Note: the PDK is modified. The flow below ran on ASAP7 with modified .lib files, in which the cells' delays, pin capacitances and power were randomly rescaled. The results are therefore not those of the original ASAP7. The other PDK files (.lef, .gds, wire RC) are unchanged.

==> src/rtl/alu_issue_ctrl.sv <==
// Issues register-to-register instructions to a combinational ALU on a fixed
// three-cycle schedule. It holds a 4-entry register file and writes each result back.
//
// state | meaning
// IDLE  | waiting for an instruction; direct loads allowed
// EXEC  | operands and opcode presented to the ALU; result captured at the edge
// WB    | wb_valid pulse cycle; returns to IDLE
module alu_issue_ctrl #(
    parameter int word_size = 8,
    parameter int num_regs  = 4
) (
    input  logic                 clk,
    input  logic                 rst_n,
    input  logic                 instr_valid,
    output logic                 instr_ready,
    input  logic [3:0]           instr_op,
    input  logic [1:0]           instr_rd,
    input  logic [1:0]           instr_rs1,
    input  logic [1:0]           instr_rs2,
    input  logic                 ld_en,
    input  logic [1:0]           ld_addr,
    input  logic [word_size-1:0] ld_data,
    output logic [3:0]           alu_sel,
    output logic [word_size-1:0] alu_data_1,
    output logic [word_size-1:0] alu_data_2,
    input  logic [word_size-1:0] alu_out,
    input  logic                 alu_zero_flag,
    output logic                 wb_valid,
    output logic [word_size-1:0] wb_data,
    output logic [1:0]           wb_addr,
    output logic                 z_flag,
    output logic                 busy
);

    typedef enum logic [1:0] {IDLE, EXEC, WB} state_t;

    state_t               state, state_next;
    logic                 accept, do_load, do_wb;
    logic [1:0]           rd;
    logic [word_size-1:0] rf [num_regs];

    always_ff @(posedge clk or negedge rst_n) begin
        if (!rst_n) state <= IDLE;
        else        state <= state_next;
    end

    // A load in IDLE takes priority over an instruction in the same cycle.
    always_comb begin
        state_next = state;
        accept     = 1'b0;
        do_load    = 1'b0;
        do_wb      = 1'b0;
        case (state)
            IDLE: begin
                do_load = ld_en;
                accept  = instr_valid && !ld_en;
                if (accept) state_next = EXEC;
            end
            EXEC: begin
                do_wb      = 1'b1;
                state_next = WB;
            end
            WB:      state_next = IDLE;
            default: state_next = IDLE;
        endcase
    end

    assign instr_ready = (state == IDLE) && !ld_en;
    assign busy        = (state != IDLE);

    always_ff @(posedge clk or negedge rst_n) begin
        if (!rst_n) begin
            for (int i = 0; i < num_regs; i++) rf[i] <= '0;
        end else if (do_wb) begin
            rf[rd] <= alu_out;
        end else if (do_load) begin
            rf[ld_addr] <= ld_data;
        end
    end

    // Operands are read only at the accept edge, so rd aliasing a source sees the old value.
    always_ff @(posedge clk or negedge rst_n) begin
        if (!rst_n) begin
            alu_sel    <= '0;
            alu_data_1 <= '0;
            alu_data_2 <= '0;
            rd         <= '0;
        end else if (accept) begin
            alu_sel    <= instr_op;
            alu_data_1 <= rf[instr_rs1];
            alu_data_2 <= rf[instr_rs2];
            rd         <= instr_rd;
        end
    end

    always_ff @(posedge clk or negedge rst_n) begin
        if (!rst_n) begin
            wb_valid <= 1'b0;
            wb_data  <= '0;
            wb_addr  <= '0;
            z_flag   <= 1'b0;
        end else begin
            wb_valid <= do_wb;
            if (do_wb) begin
                wb_data <= alu_out;
                wb_addr <= rd;
                z_flag  <= alu_zero_flag;
            end
        end
    end

endmodule
==> config.mk <==
export PLATFORM = asap7
export DESIGN_NAME = alu_issue_ctrl
export DESIGN_NICKNAME = d
export VERILOG_FILES = /design/src/rtl/alu_issue_ctrl.sv
export SDC_FILE = /design/constraint.sdc
export NUM_CORES = 1
export LEC_CHECK = 0
export ABC_AREA = 1
export BC_NLDM_LIB_FILES = /design/modified/asap7sc7p5t_AO_RVT_FF_nldm_211120.lib /design/modified/asap7sc7p5t_INVBUF_RVT_FF_nldm_220122.lib /design/modified/asap7sc7p5t_OA_RVT_FF_nldm_211120.lib /design/modified/asap7sc7p5t_SIMPLE_RVT_FF_nldm_211120.lib /design/modified/asap7sc7p5t_SEQ_RVT_FF_nldm_220123.lib
export BUFFER_PORTS_ARGS = -buffer_cell BUFx4_ASAP7_75t_R
export CAP_MARGIN = 20
export CORE_UTILIZATION = 41
export CORNER = BC
export DETAILED_ROUTE_END_ITERATION = 10
export PLACE_DENSITY = 0.68
export SETUP_SLACK_MARGIN = 5.0
export SYNTH_ARGS = -nofsm -noshare
export SYNTH_HDL_FRONTEND = slang
export SYNTH_SLANG_ARGS = --single-unit
==> constraint.sdc <==
# times in ps, capacitances in fF
create_clock -name clk -period 140 [get_ports clk]
set_input_delay 21 -clock clk [delete_from_list [all_inputs] [get_ports clk]]
set_output_delay 21 -clock clk [all_outputs]
set_load 0.5 [all_outputs]
==> asap7_excerpts/config.mk <==
# From asap7/config.mk (excerpt)
# A value set with ?= is a default, which the design's own settings replace.
export DONT_USE_CELLS          = *x1p*_ASAP7* *xp*_ASAP7*
export DONT_USE_CELLS          += SDF* ICG*
export IO_PLACER_H             ?= M4
export IO_PLACER_V             ?= M5
export PLACE_DENSITY ?= 0.60
export MIN_ROUTING_LAYER       ?= M2
export MIN_CLK_ROUTING_LAYER   ?= M4
export MAX_ROUTING_LAYER       ?= M7
==> asap7_excerpts/tech.lef <==
# From asap7/lef/asap7_tech_1x_201209.lef (excerpt)
LAYER M2
  TYPE ROUTING ;
  DIRECTION HORIZONTAL ;
  WIDTH 0.018 ;
  PITCH 0.045 0.036 ;
END M2
LAYER M3
  TYPE ROUTING ;
  DIRECTION VERTICAL ;
  PITCH 0.036 ;
  WIDTH 0.018 ;
END M3
LAYER M4
  TYPE ROUTING ;
  DIRECTION HORIZONTAL ;
  PITCH 0.048 ;
  WIDTH 0.024 ;
END M4
LAYER M5
  TYPE ROUTING ;
  DIRECTION VERTICAL ;
  PITCH 0.048 ;
  WIDTH 0.024 ;
END M5
LAYER M6
  TYPE ROUTING ;
  DIRECTION HORIZONTAL ;
  PITCH 0.064 ;
  WIDTH 0.032 ;
END M6
LAYER M7
  TYPE ROUTING ;
  DIRECTION VERTICAL ;
  PITCH 0.064 ;
  WIDTH 0.032 ;
  TYPE ROUTING ;
  DIRECTION VERTICAL ;
END M7
# From asap7/lef/asap7sc7p5t_28_R_1x_220121a.lef (excerpt)
SITE asap7sc7p5t
  CLASS CORE ;
  SIZE 0.054 BY 0.270 ;
END asap7sc7p5t
==> asap7_excerpts/setRC.tcl <==
# From asap7/setRC.tcl (excerpt)
# kohm/um and fF/um, for estimates until the routed wires are extracted.
set_layer_rc -layer M2 -resistance 4.62311E-02 -capacitance 1.84542E-01
set_layer_rc -layer M3 -resistance 3.63251E-02 -capacitance 1.53955E-01
set_layer_rc -layer M4 -resistance 2.03083E-02 -capacitance 1.89434E-01
set_layer_rc -layer M5 -resistance 1.93005E-02 -capacitance 1.71593E-01
set_layer_rc -layer M6 -resistance 1.18619E-02 -capacitance 1.76146E-01
set_layer_rc -layer M7 -resistance 1.25311E-02 -capacitance 1.47030E-01
set_wire_rc -signal -resistance 3.23151E-02 -capacitance 1.73323E-01
set_wire_rc -clock -resistance 5.13971E-02 -capacitance 1.44549E-01
==> asap7_excerpts/modified/cells.lib <==
/* Modified .lib (not the original ASAP7 values) */
/* An excerpt, not the whole library; the values are the modified ones that the flow read. It holds,
   for a selection of cell families, the type with the most instances after synthesis of the first
   run. Some cells of the worst setup path after layout of the first run are included. Delay tables
   are given for some arcs of that path, cut to the rows and columns near its slews and loads.
   Further tables are examples, with their first few index points only. All files have the units and
   conditions of the first. Everything else is left out. */
/* /design/modified/asap7sc7p5t_AO_RVT_FF_nldm_211120.lib (modified) */
library (asap7sc7p5t_AO_RVT_FF_nldm_211120) {
  delay_model : table_lookup;
  capacitive_load_unit (1,ff);
  leakage_power_unit : "1pW";
  time_unit : "1ps";
  voltage_unit : "1V";
  input_threshold_pct_fall : 50;
  input_threshold_pct_rise : 50;
  nom_voltage : 0.77;
  output_threshold_pct_fall : 50;
  output_threshold_pct_rise : 50;
  slew_lower_threshold_pct_fall : 10;
  slew_lower_threshold_pct_rise : 10;
  slew_upper_threshold_pct_fall : 90;
  slew_upper_threshold_pct_rise : 90;
  lu_table_template (delay_template_7x7_x1) {
    variable_1 : input_net_transition;
    variable_2 : total_output_net_capacitance;
  }
  power_lut_template (power_template_7x7_x1) {
    variable_1 : input_transition_time;
    variable_2 : total_output_net_capacitance;
  }
  cell (AO21x1_ASAP7_75t_R) {
    area : 0.08748;
    leakage_power () {
      value : 31.9859;
    }
    pin (Y) {
      direction : output;
      function : "(A1 * A2) + (B)";
      timing () {
        related_pin : "A1";
        timing_sense : positive_unate;
        timing_type : combinational;
        cell_rise (delay_template_7x7_x1) {
          index_1 ("5, 10");
          index_2 ("0.72, 1.44");
          values ( \
            "11.6902, 13.8468", \
            "12.5226, 14.6827" \
          );
        }
      }
      internal_power () {
        related_pin : "B";
        when : "(!A1 * !A2)";
        rise_power (power_template_7x7_x1) {
          index_1 ("5, 10, 20");
          index_2 ("0.72, 1.44");
          values ( \
            "0.105879, 0.11086", \
            "0.100795, 0.104893", \
            "0.097818, 0.101533" \
          );
        }
      }
    }
    pin (A1) {
      direction : input;
      capacitance : 0.700609;
    }
    pin (A2) {
      direction : input;
      capacitance : 0.716615;
    }
    pin (B) {
      direction : input;
      capacitance : 0.716943;
    }
  }
}
/* /design/modified/asap7sc7p5t_INVBUF_RVT_FF_nldm_220122.lib (modified) */
library (asap7sc7p5t_INVBUF_RVT_FF_nldm_211120) {
  lu_table_template (delay_template_7x7_x1) {
    variable_1 : input_net_transition;
    variable_2 : total_output_net_capacitance;
  }
  cell (BUFx2_ASAP7_75t_R) {
    area : 0.0729;
    leakage_power () {
      value : 49.5778;
    }
    pin (Y) {
      direction : output;
      function : "A";
    }
    pin (A) {
      direction : input;
      capacitance : 0.68091;
    }
  }
  cell (BUFx3_ASAP7_75t_R) {
    area : 0.08748;
    pin (Y) {
      direction : output;
      function : "A";
      timing () {
        related_pin : "A";
        timing_sense : positive_unate;
        timing_type : combinational;
        cell_rise (delay_template_7x7_x1) {
          index_1 ("10, 20");
          index_2 ("2.88, 5.76, 11.52, 23.04, 46.08");
          values ( \
            "11.0832, 13.2483, 17.2286, 24.9416, 40.234", \
            "13.1212, 15.2958, 19.2439, 26.9594, 42.2633" \
          );
        }
      }
    }
    pin (A) {
      direction : input;
      capacitance : 0.818345;
    }
  }
  cell (INVx1_ASAP7_75t_R) {
    area : 0.04374;
    leakage_power () {
      value : 12.7203;
    }
    pin (Y) {
      direction : output;
      function : "!A";
    }
    pin (A) {
      direction : input;
      capacitance : 0.663205;
    }
  }
  cell (INVx4_ASAP7_75t_R) {
    area : 0.08748;
    pin (Y) {
      direction : output;
      function : "!A";
      timing () {
        related_pin : "A";
        timing_sense : negative_unate;
        timing_type : combinational;
        cell_rise (delay_template_7x7_x1) {
          index_1 ("10, 20");
          index_2 ("2.88, 5.76");
          values ( \
            "6.69169, 9.09513", \
            "8.78551, 11.9272" \
          );
        }
        cell_fall (delay_template_7x7_x1) {
          index_1 ("5, 10, 20");
          index_2 ("2.88, 5.76");
          values ( \
            "4.79754, 6.62606", \
            "5.95689, 8.22215", \
            "7.4866, 10.4416" \
          );
        }
      }
    }
    pin (A) {
      direction : input;
      capacitance : 2.5155;
    }
  }
}
/* /design/modified/asap7sc7p5t_OA_RVT_FF_nldm_211120.lib (modified) */
library (asap7sc7p5t_OA_RVT_FF_nldm_211120) {
  lu_table_template (delay_template_7x7_x1) {
    variable_1 : input_net_transition;
    variable_2 : total_output_net_capacitance;
  }
  power_lut_template (power_template_7x7_x1) {
    variable_1 : input_transition_time;
    variable_2 : total_output_net_capacitance;
  }
  cell (OAI21x1_ASAP7_75t_R) {
    area : 0.11664;
    leakage_power () {
      value : 34.7983;
    }
    pin (Y) {
      direction : output;
      function : "(!A1 * !A2) + (!B)";
      timing () {
        related_pin : "A1";
        timing_sense : negative_unate;
        timing_type : combinational;
        cell_fall (delay_template_7x7_x1) {
          index_1 ("10, 20");
          index_2 ("1.44, 2.88");
          values ( \
            "4.92199, 6.73386", \
            "5.6935, 7.75848" \
          );
        }
      }
      internal_power () {
        related_pin : "B";
        when : "(!A1 * A2)";
        rise_power (power_template_7x7_x1) {
          index_1 ("5, 10");
          index_2 ("0.72, 1.44, 2.88");
          values ( \
            "0.493164, 0.5027, 0.515963", \
            "0.481739, 0.487494, 0.499652" \
          );
        }
      }
    }
    pin (A1) {
      direction : input;
      capacitance : 1.68533;
    }
    pin (A2) {
      direction : input;
      capacitance : 1.46733;
    }
    pin (B) {
      direction : input;
      capacitance : 1.87529;
    }
  }
}
/* /design/modified/asap7sc7p5t_SIMPLE_RVT_FF_nldm_211120.lib (modified) */
library (asap7sc7p5t_SIMPLE_RVT_FF_nldm_250407) {
  lu_table_template (delay_template_7x7) {
    variable_1 : input_net_transition;
    variable_2 : total_output_net_capacitance;
  }
  cell (AND3x1_ASAP7_75t_R) {
    area : 0.08748;
    cell_leakage_power : 36.1101;
    leakage_power () {
      value : 36.1101;
    }
    pin (Y) {
      direction : output;
      function : "(A * B * C)";
      timing () {
        related_pin : "A";
        timing_sense : positive_unate;
        timing_type : combinational;
        cell_rise (delay_template_7x7) {
          index_1 ("10, 20, 40");
          index_2 ("1.44, 2.88");
          values ( \
            "12.9377, 15.8257", \
            "14.5936, 17.4907", \
            "16.8291, 19.8009" \
          );
        }
      }
    }
    pin (A) {
      direction : input;
      capacitance : 0.666388;
    }
    pin (B) {
      direction : input;
      capacitance : 0.624696;
    }
    pin (C) {
      direction : input;
      capacitance : 0.658325;
    }
  }
  cell (NAND2x1_ASAP7_75t_R) {
    area : 0.08748;
    cell_leakage_power : 48.9253;
    leakage_power () {
      value : 48.9253;
    }
    pin (Y) {
      direction : output;
      function : "(!A) + (!B)";
      timing () {
        related_pin : "A";
        timing_sense : negative_unate;
        timing_type : combinational;
        cell_rise (delay_template_7x7) {
          index_1 ("5, 10, 20");
          index_2 ("0.72, 1.44");
          values ( \
            "7.36719, 9.26934", \
            "8.92428, 10.8378", \
            "11.6796, 13.9564" \
          );
        }
      }
    }
    pin (A) {
      direction : input;
      capacitance : 1.57531;
    }
    pin (B) {
      direction : input;
      capacitance : 1.5776;
    }
  }
  cell (NOR2x2_ASAP7_75t_R) {
    area : 0.1458;
    cell_leakage_power : 67.8937;
    leakage_power () {
      value : 67.8937;
    }
    pin (Y) {
      direction : output;
      function : "(!A * !B)";
      timing () {
        related_pin : "A";
        timing_sense : negative_unate;
        timing_type : combinational;
        cell_rise (delay_template_7x7) {
          index_1 ("5, 10");
          index_2 ("1.44, 2.88, 5.76");
          values ( \
            "6.7614, 8.67032, 12.3977", \
            "7.95118, 9.92653, 13.6766" \
          );
        }
      }
    }
    pin (A) {
      direction : input;
      capacitance : 2.10831;
    }
    pin (B) {
      direction : input;
      capacitance : 2.22658;
    }
  }
  cell (OR2x2_ASAP7_75t_R) {
    area : 0.08748;
    cell_leakage_power : 54.4675;
    leakage_power () {
      value : 54.4675;
    }
    pin (Y) {
      direction : output;
      function : "(A) + (B)";
      timing () {
        related_pin : "A";
        timing_sense : positive_unate;
        timing_type : combinational;
        cell_rise (delay_template_7x7) {
          index_1 ("5, 10");
          index_2 ("1.44, 2.88");
          values ( \
            "10.1414, 11.8137", \
            "11.2495, 12.9175" \
          );
        }
      }
    }
    pin (A) {
      direction : input;
      capacitance : 0.665978;
    }
    pin (B) {
      direction : input;
      capacitance : 0.663569;
    }
  }
  cell (TIEHIx1_ASAP7_75t_R) {
    area : 0.04374;
    cell_leakage_power : 0.363235;
    leakage_power () {
      value : 0.363235;
    }
    pin (H) {
      direction : output;
      function : "1";
    }
  }
}
/* /design/modified/asap7sc7p5t_SEQ_RVT_FF_nldm_220123.lib (modified) */
library (asap7sc7p5t_SEQ_RVT_FF_nldm_220123) {
  lu_table_template (delay_template_7x7) {
    variable_1 : input_net_transition;
    variable_2 : total_output_net_capacitance;
  }
  power_lut_template (passive_power_template_7x1) {
    variable_1 : input_transition_time;
  }
  cell (DFFASRHQNx1_ASAP7_75t_R) {
    area : 0.37908;
    leakage_power () {
      value : 81.9885;
    }
    pin (QN) {
      direction : output;
      function : "IQN";
      timing () {
        related_pin : "CLK";
        timing_sense : non_unate;
        timing_type : rising_edge;
        cell_rise (delay_template_7x7) {
          index_1 ("10, 20");
          index_2 ("0.72, 1.44, 2.88");
          values ( \
            "23.46, 25.6206, 29.1784", \
            "25.1117, 27.2726, 30.8301" \
          );
        }
      }
    }
    pin (CLK) {
      direction : input;
      capacitance : 0.724539;
      internal_power () {
        when : "(!D * !RESETN * !SETN * !QN)";
        rise_power (passive_power_template_7x1) {
          index_1 ("5, 10, 20");
          values ( \
            "0.29436, 0.290101, 0.285975" \
          );
        }
      }
    }
    pin (D) {
      direction : input;
      capacitance : 0.897738;
    }
    pin (RESETN) {
      direction : input;
      capacitance : 1.15619;
    }
    pin (SETN) {
      direction : input;
      capacitance : 1.67682;
    }
    ff (IQN,IQNN) {
      clear : "!SETN";
      clocked_on : "CLK";
      next_state : "!D";
      preset : "!RESETN";
    }
  }
}
Results with the modified .lib:
### Cells and area after synthesis of the first run, for the excerpt's cell types

Cells by type:

| cell | number | total area (um^2) |
|---|---|---|
| OAI21x1 | 109 | 12.714 |
| INVx1 | 69 | 3.018 |
| DFFASRHQNx1 | 68 | 25.777 |
| AO21x1 | 43 | 3.762 |
| AND3x1 | 40 | 3.499 |
| BUFx2 | 18 | 1.312 |
| NAND2x1 | 11 | 0.962 |
| BUFx3 | 3 | 0.262 |
| INVx4 | 2 | 0.175 |
| NOR2x2 | 1 | 0.146 |
| OR2x2 | 1 | 0.087 |
| TIEHIx1 | 1 | 0.044 |
| types not in the excerpt (10) | 93 | 10.075 |
| total | 459 | 61.834 |

### Cell delays on the worst setup path of the routed design of the first run

With extracted wires. A load is pins plus wire; the timer also models wire resistance, so a delay can differ from the table's value at that load.

| start of the path | value |
|---|---|
| path kind | reg-to-reg |
| clock arrival at the launching flip-flop | 35.8 ps |

Arcs:

| cell | timing arc | transitions | wire delay to the input (ps) | input transition (ps) | fanout | load (fF) | arc delay (ps) |
|---|---|---|---|---|---|---|---|
| DFFASRHQNx1 | CLK -> QN | rise -> rise | 0.0 | 13.8 | 2 | 1.52 | 26.4 |
| BUFx3 | A -> Y | rise -> rise | 0.1 | 11.5 | 2 | 3.66 | 11.9 |
| INVx4 | A -> Y | rise -> fall | 0.3 | 8.2 | 6 | 4.83 | 6.7 |
| AND2x4 | A -> Y | fall -> fall | 0.3 | 9.3 | 11 | 17.49 | 14.9 |
| INVx4 | A -> Y | fall -> rise | 1.2 | 18.6 | 5 | 4.75 | 10.1 |
| BUFx3 | A -> Y | rise -> rise | 0.4 | 13.6 | 19 | 15.93 | 19.7 |
| AND3x1 | A -> Y | rise -> rise | 3.4 | 29.6 | 1 | 1.75 | 16.2 |
| OAI21x1 | A1 -> Y | rise -> fall | 0.1 | 10.2 | 1 | 2.07 | 5.7 |
| OAI21x1 | B -> Y | fall -> rise | 0.2 | 11.8 | 1 | 1.12 | 4.1 |

| at the end point | value |
|---|---|
| arrival time | 157.7 ps |
| required time | 167.4 ps |
| setup slack | 9.7 ps |

Results with the modified .lib:
==> results of run 1 <==
==> final cells by class <==
class,count,area (um^2),area share
multi-input combinational,285,29.89,0.3932
sequential,68,25.78,0.3392
timing repair buffer,97,9.681,0.1274
inverter,76,3.499,0.04604
tie,68,2.974,0.03913
tap,90,2.624,0.03453
clock buffer,13,1.414,0.01861
clock inverter,2,0.1458,0.001918
==> critical path, stage by stage (launching register included) <==
cell and delay (ps):
DFFASRHQNx1 26, BUFx3 12, INVx4 7, AND2x4 15, INVx4 10, BUFx3 20
AND3x1 16, OAI21x1 6, OAI21x1 4
==> timing repair <==
item | CTS | global route
gates resized for setup | 1 | 0
hold endpoints to repair | 11 | 0
setup buffers | 3 | 0
setup endpoints to repair | 1 | 1
hold buffers | 3 | 0
pin swaps | 0 | 1
gates cloned | 1 | 0
==> worst paths after layout <==
check                                       start                      to  slack [ps]  cells past startpoint
max                          state[0]$_DFFE_PN0P_      rf[14]$_DFFE_PN0P_          10                      8
min                                         rst_n    state[0]$_DFFE_PN0P_           6                      3
max reg2reg                  state[0]$_DFFE_PN0P_      rf[14]$_DFFE_PN0P_          10                      8
min reg2reg                wb_data[2]$_DFFE_PN0P_  wb_data[2]$_DFFE_PN0P_          24                      1
max in group asynchronous                   rst_n      wb_valid$_DFF_PN0_          95                      4
min in group clk                       ld_data[5]      rf[21]$_DFFE_PN0P_           7                      4
==> layout by cell type, fill, tap and decap left out <==
cell,synthesis,layout
OA21x2,34,34
BUFx6f,6,7
BUFx4,0,77
NAND2x1,11,11
TIEHIx1,1,68
BUFx2,18,4
DFFASRHQNx1,68,68
AND2x2,25,24
NAND2x2,2,2
BUFx3,3,22
INVx3,1,3
AO21x1,43,43
INVx4,2,2
OA22x2,17,17
NOR2x2,1,1
INVx1,69,69
AND3x1,40,40
NOR2x1,1,1
OR2x2,1,1
INVx2,4,4
AND2x4,1,2
OAI21x1,109,109
==> flip-flops by register name, summed over array words and instances, names as in the netlist <==
register,count
alu_sel,4
state,2
rd,2
rf,32
alu_data_2,8
alu_data_1,8
wb_valid,1
wb_data,8
z_flag,1
wb_addr,2
==> kinds of logic after synthesis <==
family | synth area share
other | 0.0007074
DFF | 0.4169
buffers and inverters | 0.09998
AOI/OAI and AO/OA | 0.3627
and+or+nand+nor | 0.1198
==> per-layer routing <==
layer	part of all wire	vias to the layer above	global-route usage
M1	-	1757	-
M2	0.41	2444	0.1905
M3	0.48	248	0.1564
M4	0.077	49	0.01912
M5	0.035	0	0.03049
M6	0	0	0
M7	0	-	0
==> power by group <==
group | internal (mW) | total (mW) | switching [mW]
clock | 0.183 | 0.507 | 0.324
combinational | 0.374 | 0.874 | 0.500
sequential | 0.645 | 0.752 | 0.107
total | 1.20 | 2.13 | 0.932
==> results.txt, run 1 <==
top cell type by total area after synthesis: DFFASRHQNx1
Syn-to-layout area delta: 22.92%
static leakage: 17.59 nW
Chip Width: 14.28 um
Die Y: 14.28 um
average size of a mapped cell: 0.1347 um^2
fillers: 788
sequential area share after synthesis: 0.4169
routed wire length: 1308 um
number of max-cap violations: 0
dpl hpwl: 1021 um
Final Hold Slack: 5.954 ps
drt pass-1 iters: 3
Post-synth top flop: DFFASRHQNx1
hold crit path type: input pin to asynchronous set/reset pin
Clk pin slew, worst setup/hold paths: 14 ps
Final setup viols: 0
core area: 148.3 um^2
crit path time final: 130.3 ps
Antenna Nets Post-Route: 0
top-count cell post-synth: OAI21x1
Core Rows: 45
M3 WL post-DR: 627 um
Root Buffer: BUFx4
top cells by count, synth: OAI21x1, INVx1, DFFASRHQNx1
largest net degree at the start of global routing: 24
initial core utilization: 0.4170
vias in the first global route: 4195
Vias/cell: 6.435
WL M4: 101 um
Critical Path RT: 167 ps
Slew @ Worst Pin: 57.07 ps
CTS sink cnt: 68
maximum fanout along the worst path: 19
Synth Register Bits: 68
M2 wire length: 533 um
Synth warnings: 1
Placed Cells: 678
Num CTS Buffers: 9
distinct cell type count of the synthesized netlist: 22
DP Area: 73.98 um^2
worst setup margin: 9.685 ps
clock insertion delay at the later pin of the skew report: 37 ps
CTS H-tree lvls: 3
Finished Core Util: 0.5126
DRT iter0 DRCs: 94
power per cell area: 28070 mW/mm^2
DIE AREA: 203.9 um^2
Max Buffers Root-to-Sink: 2
Placer Congestion: 0.5768
total power: 2.134 mW
Synth Cell Area: 61.83 um^2
CTS tree: built
share of the synthesized area in the top cell type: 0.4169
IO buf count: 66
fin. max-slew vios: 0
# DRC: 0
crit path DAT: 158 ps
GR Overflow Total: 0
outcome: finished, final reports clean
first-pass GRT wire length: 2120 um
Setup TNS Final: 0 ps
ANT cells: 0
Layout Cells excl Fill: 699
unrepaired setup endpoints after global routing: no
slew margin rel.: 0.8217
I/O pin count: 67
Finished Cell Area: 76.01 um^2
Max Freq: 7674 MHz
fin crit share: 0.9308
Post-Place Worst Slack: 15.86 ps
layout cell share with drive strength beyond 1: 0.3284
critical path launch point type: flop
Cells after Synth: 459
WS Path Type: flop to flop
all-layer global routing usage: 0.08091
Worst Skew: 2.756 ps
Final nets: 638
Async S/R FF share, synth: 1.000
crit end category: flop
VDD IR-drop max: 0.005926 V
Area contributors post-synth: DFFASRHQNx1, OAI21x1, AO21x1
Via Count: 4498
endpoints failing hold: 0
detailed-route wire length per cell: 1.871 um
No activity file was read; power rests on OpenSTA's default activity.
==> inputs of run 2 (changes only) <==
ABC_AREA = default   (was 1)
PLACE_DENSITY = default   (was 0.68)
PLACE_DENSITY_LB_ADDON = 0.08   (was default)
clock period = 120 ps   (was 140 ps; I/O delays follow)
Results with the modified .lib:
==> run 2 against run 1 <==
The run now ends with setup timing unresolved. Die area down 4.0%. Final area is 0.46% higher. Combinational power grew 25%. Clock skew down 0.055 ps. Routed wire length shrank 6.4%. Fmax increased by 1.4%. Count of clock-buffer cells in the layout shrank 1. Largest power group is now sequential cells.
==> results.txt, run 2 <==
Critical Path RT: 147 ps
Vias/cell: 6.301
Syn-to-layout area delta: 29.47%
Cells after Synth: 420
failing checks: setup timing
dpl hpwl: 940 um
Final nets: 615
slew margin rel.: 0.7815
detailed-route wire length per cell: 1.813 um
flop2flop setup slack: -9 ps
all-layer global routing usage: 0.08049
DIE AREA: 195.8 um^2
Final setup viols: 50
share of the synthesized area in the top cell type: 0.4371
WS Path Type: flop to flop
CTS tree: built
clock insertion delay at the later pin of the skew report: 37 ps
Placer Congestion: 0.5860
Max Buffers Root-to-Sink: 2
crit end category: flop
GR Overflow Total: 0
Synth warnings: 1
core area: 141.8 um^2
Num CTS Buffers: 9
Worst Skew: 2.702 ps
Most flops, register: rf
Clk pin slew, worst setup/hold paths: 16 ps
Synth Register Bits: 68
Root Buffer: BUFx4
largest family of logic cells by synthesized area: compound AO/OA/AOI/OAI gates
Slew @ Worst Pin: 69.92 ps
ANT cells: 0
crit path time final: 128.5 ps
DRT iter0 DRCs: 66
layout cell share with drive strength beyond 1: 0.3884
outcome: finished, violations left
power per cell area: 38270 mW/mm^2
VDD IR-drop max: 0.007942 V
average size of a mapped cell: 0.1404 um^2
Critical-path top delay cell: DFFASRHQNx1
top-count cell post-synth: DFFASRHQNx1
Area contributors post-synth: DFFASRHQNx1, NAND2x1, AOI22x1
routed wire length: 1224 um
maximum fanout along the worst path: 8
top cell type by total area after synthesis: DFFASRHQNx1
top cells by count, synth: DFFASRHQNx1, NAND2x1, INVx1
crit path DAT: 156 ps
Finished Core Util: 0.5386
CTS H-tree lvls: 3
# DRC: 0
fin. max-slew vios: 0
Synth Cell Area: 58.98 um^2
I/O pin count: 67
Via Count: 4253
Max Freq: 7781 MHz
distinct cell type count of the synthesized netlist: 29
critical-path cell list: BUFx3, BUFx6f, NAND3x2, OR3x1, BUFx6f, OAI21x1, AOI22x1
first-pass GRT wire length: 2001 um
worst setup margin: -8.512 ps
number of max-cap violations: 0
post-synthesis adder-cell area fraction: 0
sequential area share after synthesis: 0.4371
vias in the first global route: 3977
Chip Width: 13.99 um
fillers: 773
Async S/R FF share, synth: 1.000
Core Rows: 44
fin crit share: 1.071
critical path launch point type: flop
CTS sink cnt: 68
hold crit path type: input pin to flop
most common cell after layout, fill and taps aside: BUFx4
post-synthesis simple-gate area fraction: 0.1874
Setup TNS Final: -166.9 ps
max reg flops: 32
Antenna Nets Post-Route: 0
unrepaired setup endpoints after global routing: yes
drt pass-1 iters: 3
largest stage delay on the critical path: 36 ps
most frequent cells in the layout: BUFx4, DFFASRHQNx1, TIEHIx1
IO buf count: 66
initial core utilization: 0.4160
static leakage: 21.68 nW
Critical Path Most Common Cell: BUFx6f
endpoints failing hold: 0
Post-synth top flop: DFFASRHQNx1
post-synthesis xor/xnor area fraction: 0
Compound-Gate Fraction of Synth Area: 0.2598
largest net degree at the start of global routing: 33
Die Y: 13.99 um
-- run 2: final cells by class --
class	instances	area (um^2)	area share
Tie cell	68	2.974	0.03895
Sequential cell	68	25.78	0.3376
Clock inverter	4	0.3353	0.004392
Inverter	65	3.003	0.03934
Clock buffer	12	1.356	0.01776
Multi-Input combinational cell	249	27.35	0.3582
Timing Repair Buffer	120	12.90	0.1690
Tap cell	88	2.566	0.03361
Timing Repair inverter	1	0.08748	0.001146
-- run 2: metal layers --
layer	global-route usage	wire (um)
M4	0.02318	82
M3	0.1604	601
M7	0	0
M6	0	0
M5	0.02759	37
M2	0.1829	503
-- run 2: worst paths after layout --
| kind | startpoint | endpoint | depth (start not counted) |
|---|---|---|---|
| min reg2reg | rf[23]$_DFFE_PN0P_ | rf[23]$_DFFE_PN0P_ | 1 |
| min in group asynchronous | rst_n | alu_data_2[5]$_DFFE_PN0P_ | 2 |
| min | alu_out[5] | rf[29]$_DFFE_PN0P_ | 3 |
| max in group asynchronous | rst_n | rf[13]$_DFFE_PN0P_ | 3 |
| max | state[0]$_DFFE_PN0P_ | rf[31]$_DFFE_PN0P_ | 7 |
| max reg2reg | state[0]$_DFFE_PN0P_ | rf[31]$_DFFE_PN0P_ | 7 |
-- run 2: report_power, final --
group,internal (mW),switching [mW]
clock network,0.218,0.414
registers,0.966,0.236
logic,0.554,0.534
-- run 2: through the flow --
| step | instance area (um^2) | hold slack (ps) | worst slack [ps] | std cells | total power [mW] |
|---|---|---|---|---|---|
| finish | 76.36 | 1.239 | -8.512 | 675 | 2.922 |
| global route | 76.36 | 0.4529 | -10.96 | 675 | 3.030 |
| CTS | 75.17 | 0.1870 | -7.903 | 670 | 2.908 |
| detailed placement | 70.20 | 26.19 | -9.789 | 626 | 2.235 |
| global placement | 70.20 | 26.04 | -7.854 | 626 | 2.223 |
| floorplan | 62.14 | 7.689 | -1.587 | 487 | 1.947 |
-- run 2: cell families (layout without fill, tap and decap cells) --
logic type / after synthesis / after routing
DFF: 68 / 68
and+or+nand+nor: 116 / 116
buffers and inverters: 102 / 202
other: 1 / 68
AOI/OAI and AO/OA: 133 / 133
-- run 2: critical path: cells and delay by family, from the launching register on --
kind                   cells  cell delay (ps)
flip-flops                 1               36
AND/OR/NAND/NOR            2               22
buffers and inverters      3               38
AO/OA/AOI/OAI              2               17
-- run 2: timing repair --
| action | 4_1_cts | 5_1_grt |
|---|---|---|
| gates cloned | 4 | 2 |
| pin swaps | 28 | 11 |
| hold buffers | 14 | 1 |
| setup endpoints to repair | 65 | 66 |
| resized for setup | 31 | 17 |
| setup buffers | 11 | 3 |
| endpoints found under the hold margin | 39 | 1 |
==> inputs of run 3 (changes only) <==
--- a/config.mk
+++ b/config.mk
@@ -10,2 +10,3 @@
 export CAP_MARGIN = 20
+export CORE_ASPECT_RATIO = 2
 export CORE_UTILIZATION = 41
--- a/constraint.sdc
+++ b/constraint.sdc
@@ -4,2 +4,2 @@
 set_output_delay 18 -clock clk [all_outputs]
-set_load 0.5 [all_outputs]
+set_load 10 [all_outputs]
Results with the modified .lib:
==> run 3 against run 2 <==
Cell count grew 8.1%. Critical path depth shrank 2. Combinational power grew 38%. Sequential power is essentially flat. Final area grew 4.6%. First-iteration DRC count shrank 20%. Sequential share of layout area shrank 1.5 points. Via count grew 0.73%. Worst hold slack gained 3.3 ps. The run still ends with setup timing unresolved. Fmax shrank 8.1%. Global-route usage grew 0.11 points. Clock skew grew 0.31 ps.
==> results.txt, run 3 (synthesis gave the netlist of run 2 again) <==
worst hold stages: 3
critical path launch point type: flop
IO buf count: 66
Placer Congestion: 0.5505
static leakage: 23.25 nW
power per cell area: 42880 mW/mm^2
Root Buffer: BUFx4
Num CTS Buffers: 9
Chip Width: 10.48 um
crit path time final: 139.9 ps
unrepaired setup endpoints after global routing: yes
worst setup margin: -19.89 ps
all-layer global routing usage: 0.08156
Critical Path RT: 102 ps
Critical Path Most Common Cell: BUFx3
Slew @ Worst Pin: 51.15 ps
CTS H-tree lvls: 3
drt pass-1 iters: 4
Placed Cells: 671
detailed-route wire length per cell: 1.782 um
first-pass GRT wire length: 2026 um
Buf/Inv on CP: 3
VDD IR-drop max: 0.01248 V
Final setup viols: 64
flop2flop setup slack: -14 ps
initial core utilization: 0.4182
clock insertion delay at the later pin of the skew report: 37 ps
CTS tree: built
endpoints failing hold: 0
Max Buffers Root-to-Sink: 2
M2 wire length: 422 um
Final nets: 634
largest net degree at the start of global routing: 18
Max Freq: 7148 MHz
failing checks: setup timing
core area: 141.0 um^2
critical-path cell list: BUFx3, NAND2x2, BUFx3, NOR2x1, BUFx5
layout cell share with drive strength beyond 1: 0.4092
Setup TNS Final: -584.2 ps
routed wire length: 1301 um
DIE AREA: 198.7 um^2
RR Endpoint: rf[18]$_DFFE_PN0P_
max reg flops: 32
Core Rows: 62
Die Y: 18.96 um
I/O pin count: 67
crit end category: output pin
Antenna Nets Post-Route: 0
ANT cells: 0
Syn-to-layout area delta: 35.43%
crit path DAT: 122 ps
Via Count: 4284
Layout Cells excl Fill: 730
DP Area: 72.13 um^2
slew margin rel.: 0.8402
WL M4: 58 um
# DRC: 0
number of max-cap violations: 0
Worst Skew: 3.010 ps
DRT iter0 DRCs: 53
GR Overflow Total: 0
largest stage delay on the critical path: 30 ps
Finished Cell Area: 79.87 um^2
Reg2Reg Depth: 8
RR Startpoint: state[0]$_DFFE_PN0P_
most frequent cells in the layout: BUFx4, DFFASRHQNx1, TIEHIx1
fin. max-slew vios: 0
CTS sink cnt: 68
Post-Place Worst Slack: -3.488 ps
outcome: finished, violations left
most common cell after layout, fill and taps aside: BUFx4
WP depth: 5
Critical Path Start: state[1]$_DFFE_PN0P_
Vias/cell: 5.868
WS Path Type: flop to output pin
dpl hpwl: 1002 um
crit path to: instr_ready
Clk pin slew, worst setup/hold paths: 18 ps
Critical-path top delay cell: DFFASRHQNx1
M3 WL post-DR: 770 um
maximum fanout along the worst path: 2
Most flops, register: rf
vias in the first global route: 4201
hold crit path type: input pin to flop
crit-path leading delay family: buffers and inverters
fin crit share: 1.166
run 3: cell count changes in the layout (fill, tap and decap cells not counted), sizes merged:
cell | before | now
BUF | 132 | 152
INV | 70 | 69
run 3: report_power, final:
part	internal (mW)	switching [mW]	total, mW
Combinational	0.587	0.913	1.50
Sequential	0.965	0.225	1.19
Clock	0.293	0.442	0.735
run 3: worst min-delay path: cells and delay by family:
| family | cells | cell delay (ps) |
|---|---|---|
| buf+inv | 1 | 14 |
| simple gates | 1 | 10 |
| compound gates | 1 | 7 |
run 3: routing by layer:
layer	GRT usage	up-vias	part of all wire
M3	0.1951	164	0.59
M1	-	1689	-
M4	0.01850	51	0.045
M2	0.1458	2380	0.32
M5	0.03256	0	0.038
M6	0	0	0
M7	0	-	0
run 3: worst min path at each step:
| stage | from | to | slack, ps |
|---|---|---|---|
| after floorplan | rst_n | alu_data_1[0]$_DFFE_PN0P_ | 8 |
| after global placement | rf[19]$_DFFE_PN0P_ | rf[19]$_DFFE_PN0P_ | 26 |
| after detailed placement | rf[20]$_DFFE_PN0P_ | rf[20]$_DFFE_PN0P_ | 26 |
| after CTS | ld_data[6] | rf[30]$_DFFE_PN0P_ | 3 |
| after global routing | ld_data[6] | rf[30]$_DFFE_PN0P_ | 3 |
| final | ld_data[6] | rf[30]$_DFFE_PN0P_ | 5 |
run 3: layout make-up:
type	count	area, um^2
Clock buffer	12	1.706
Clock inverter	4	0.4228
Fill cell	788	61.15
Inverter	65	2.989
Multi-Input combinational cell	249	27.18
Sequential cell	68	25.78
Tap cell	124	3.616
Tie cell	68	2.974
Timing Repair Buffer	140	15.21
run 3: per-stage QoR:
stage / total power [mW] / util / hold WS (ps)
after detailed placement: 2.605 / 0.5115 / 26.18
after global placement: 2.589 / 0.5115 / 26.00
final: 3.425 / 0.5664 / 4.522
after floorplan: 2.309 / - / 7.689
after global routing: 3.525 / 0.5664 / 2.839
after CTS: 3.371 / 0.5474 / 3.245
run 3: repair_timing:
item                                    in CTS  in global routing
hold endpoints to repair                    41                  0
setup buffers                                6                 11
gates cloned                                 5                  3
endpoints found under the setup margin      59                 76
gates resized for setup                     22                 33
hold buffers                                18                  0
pin swaps                                    2                 21
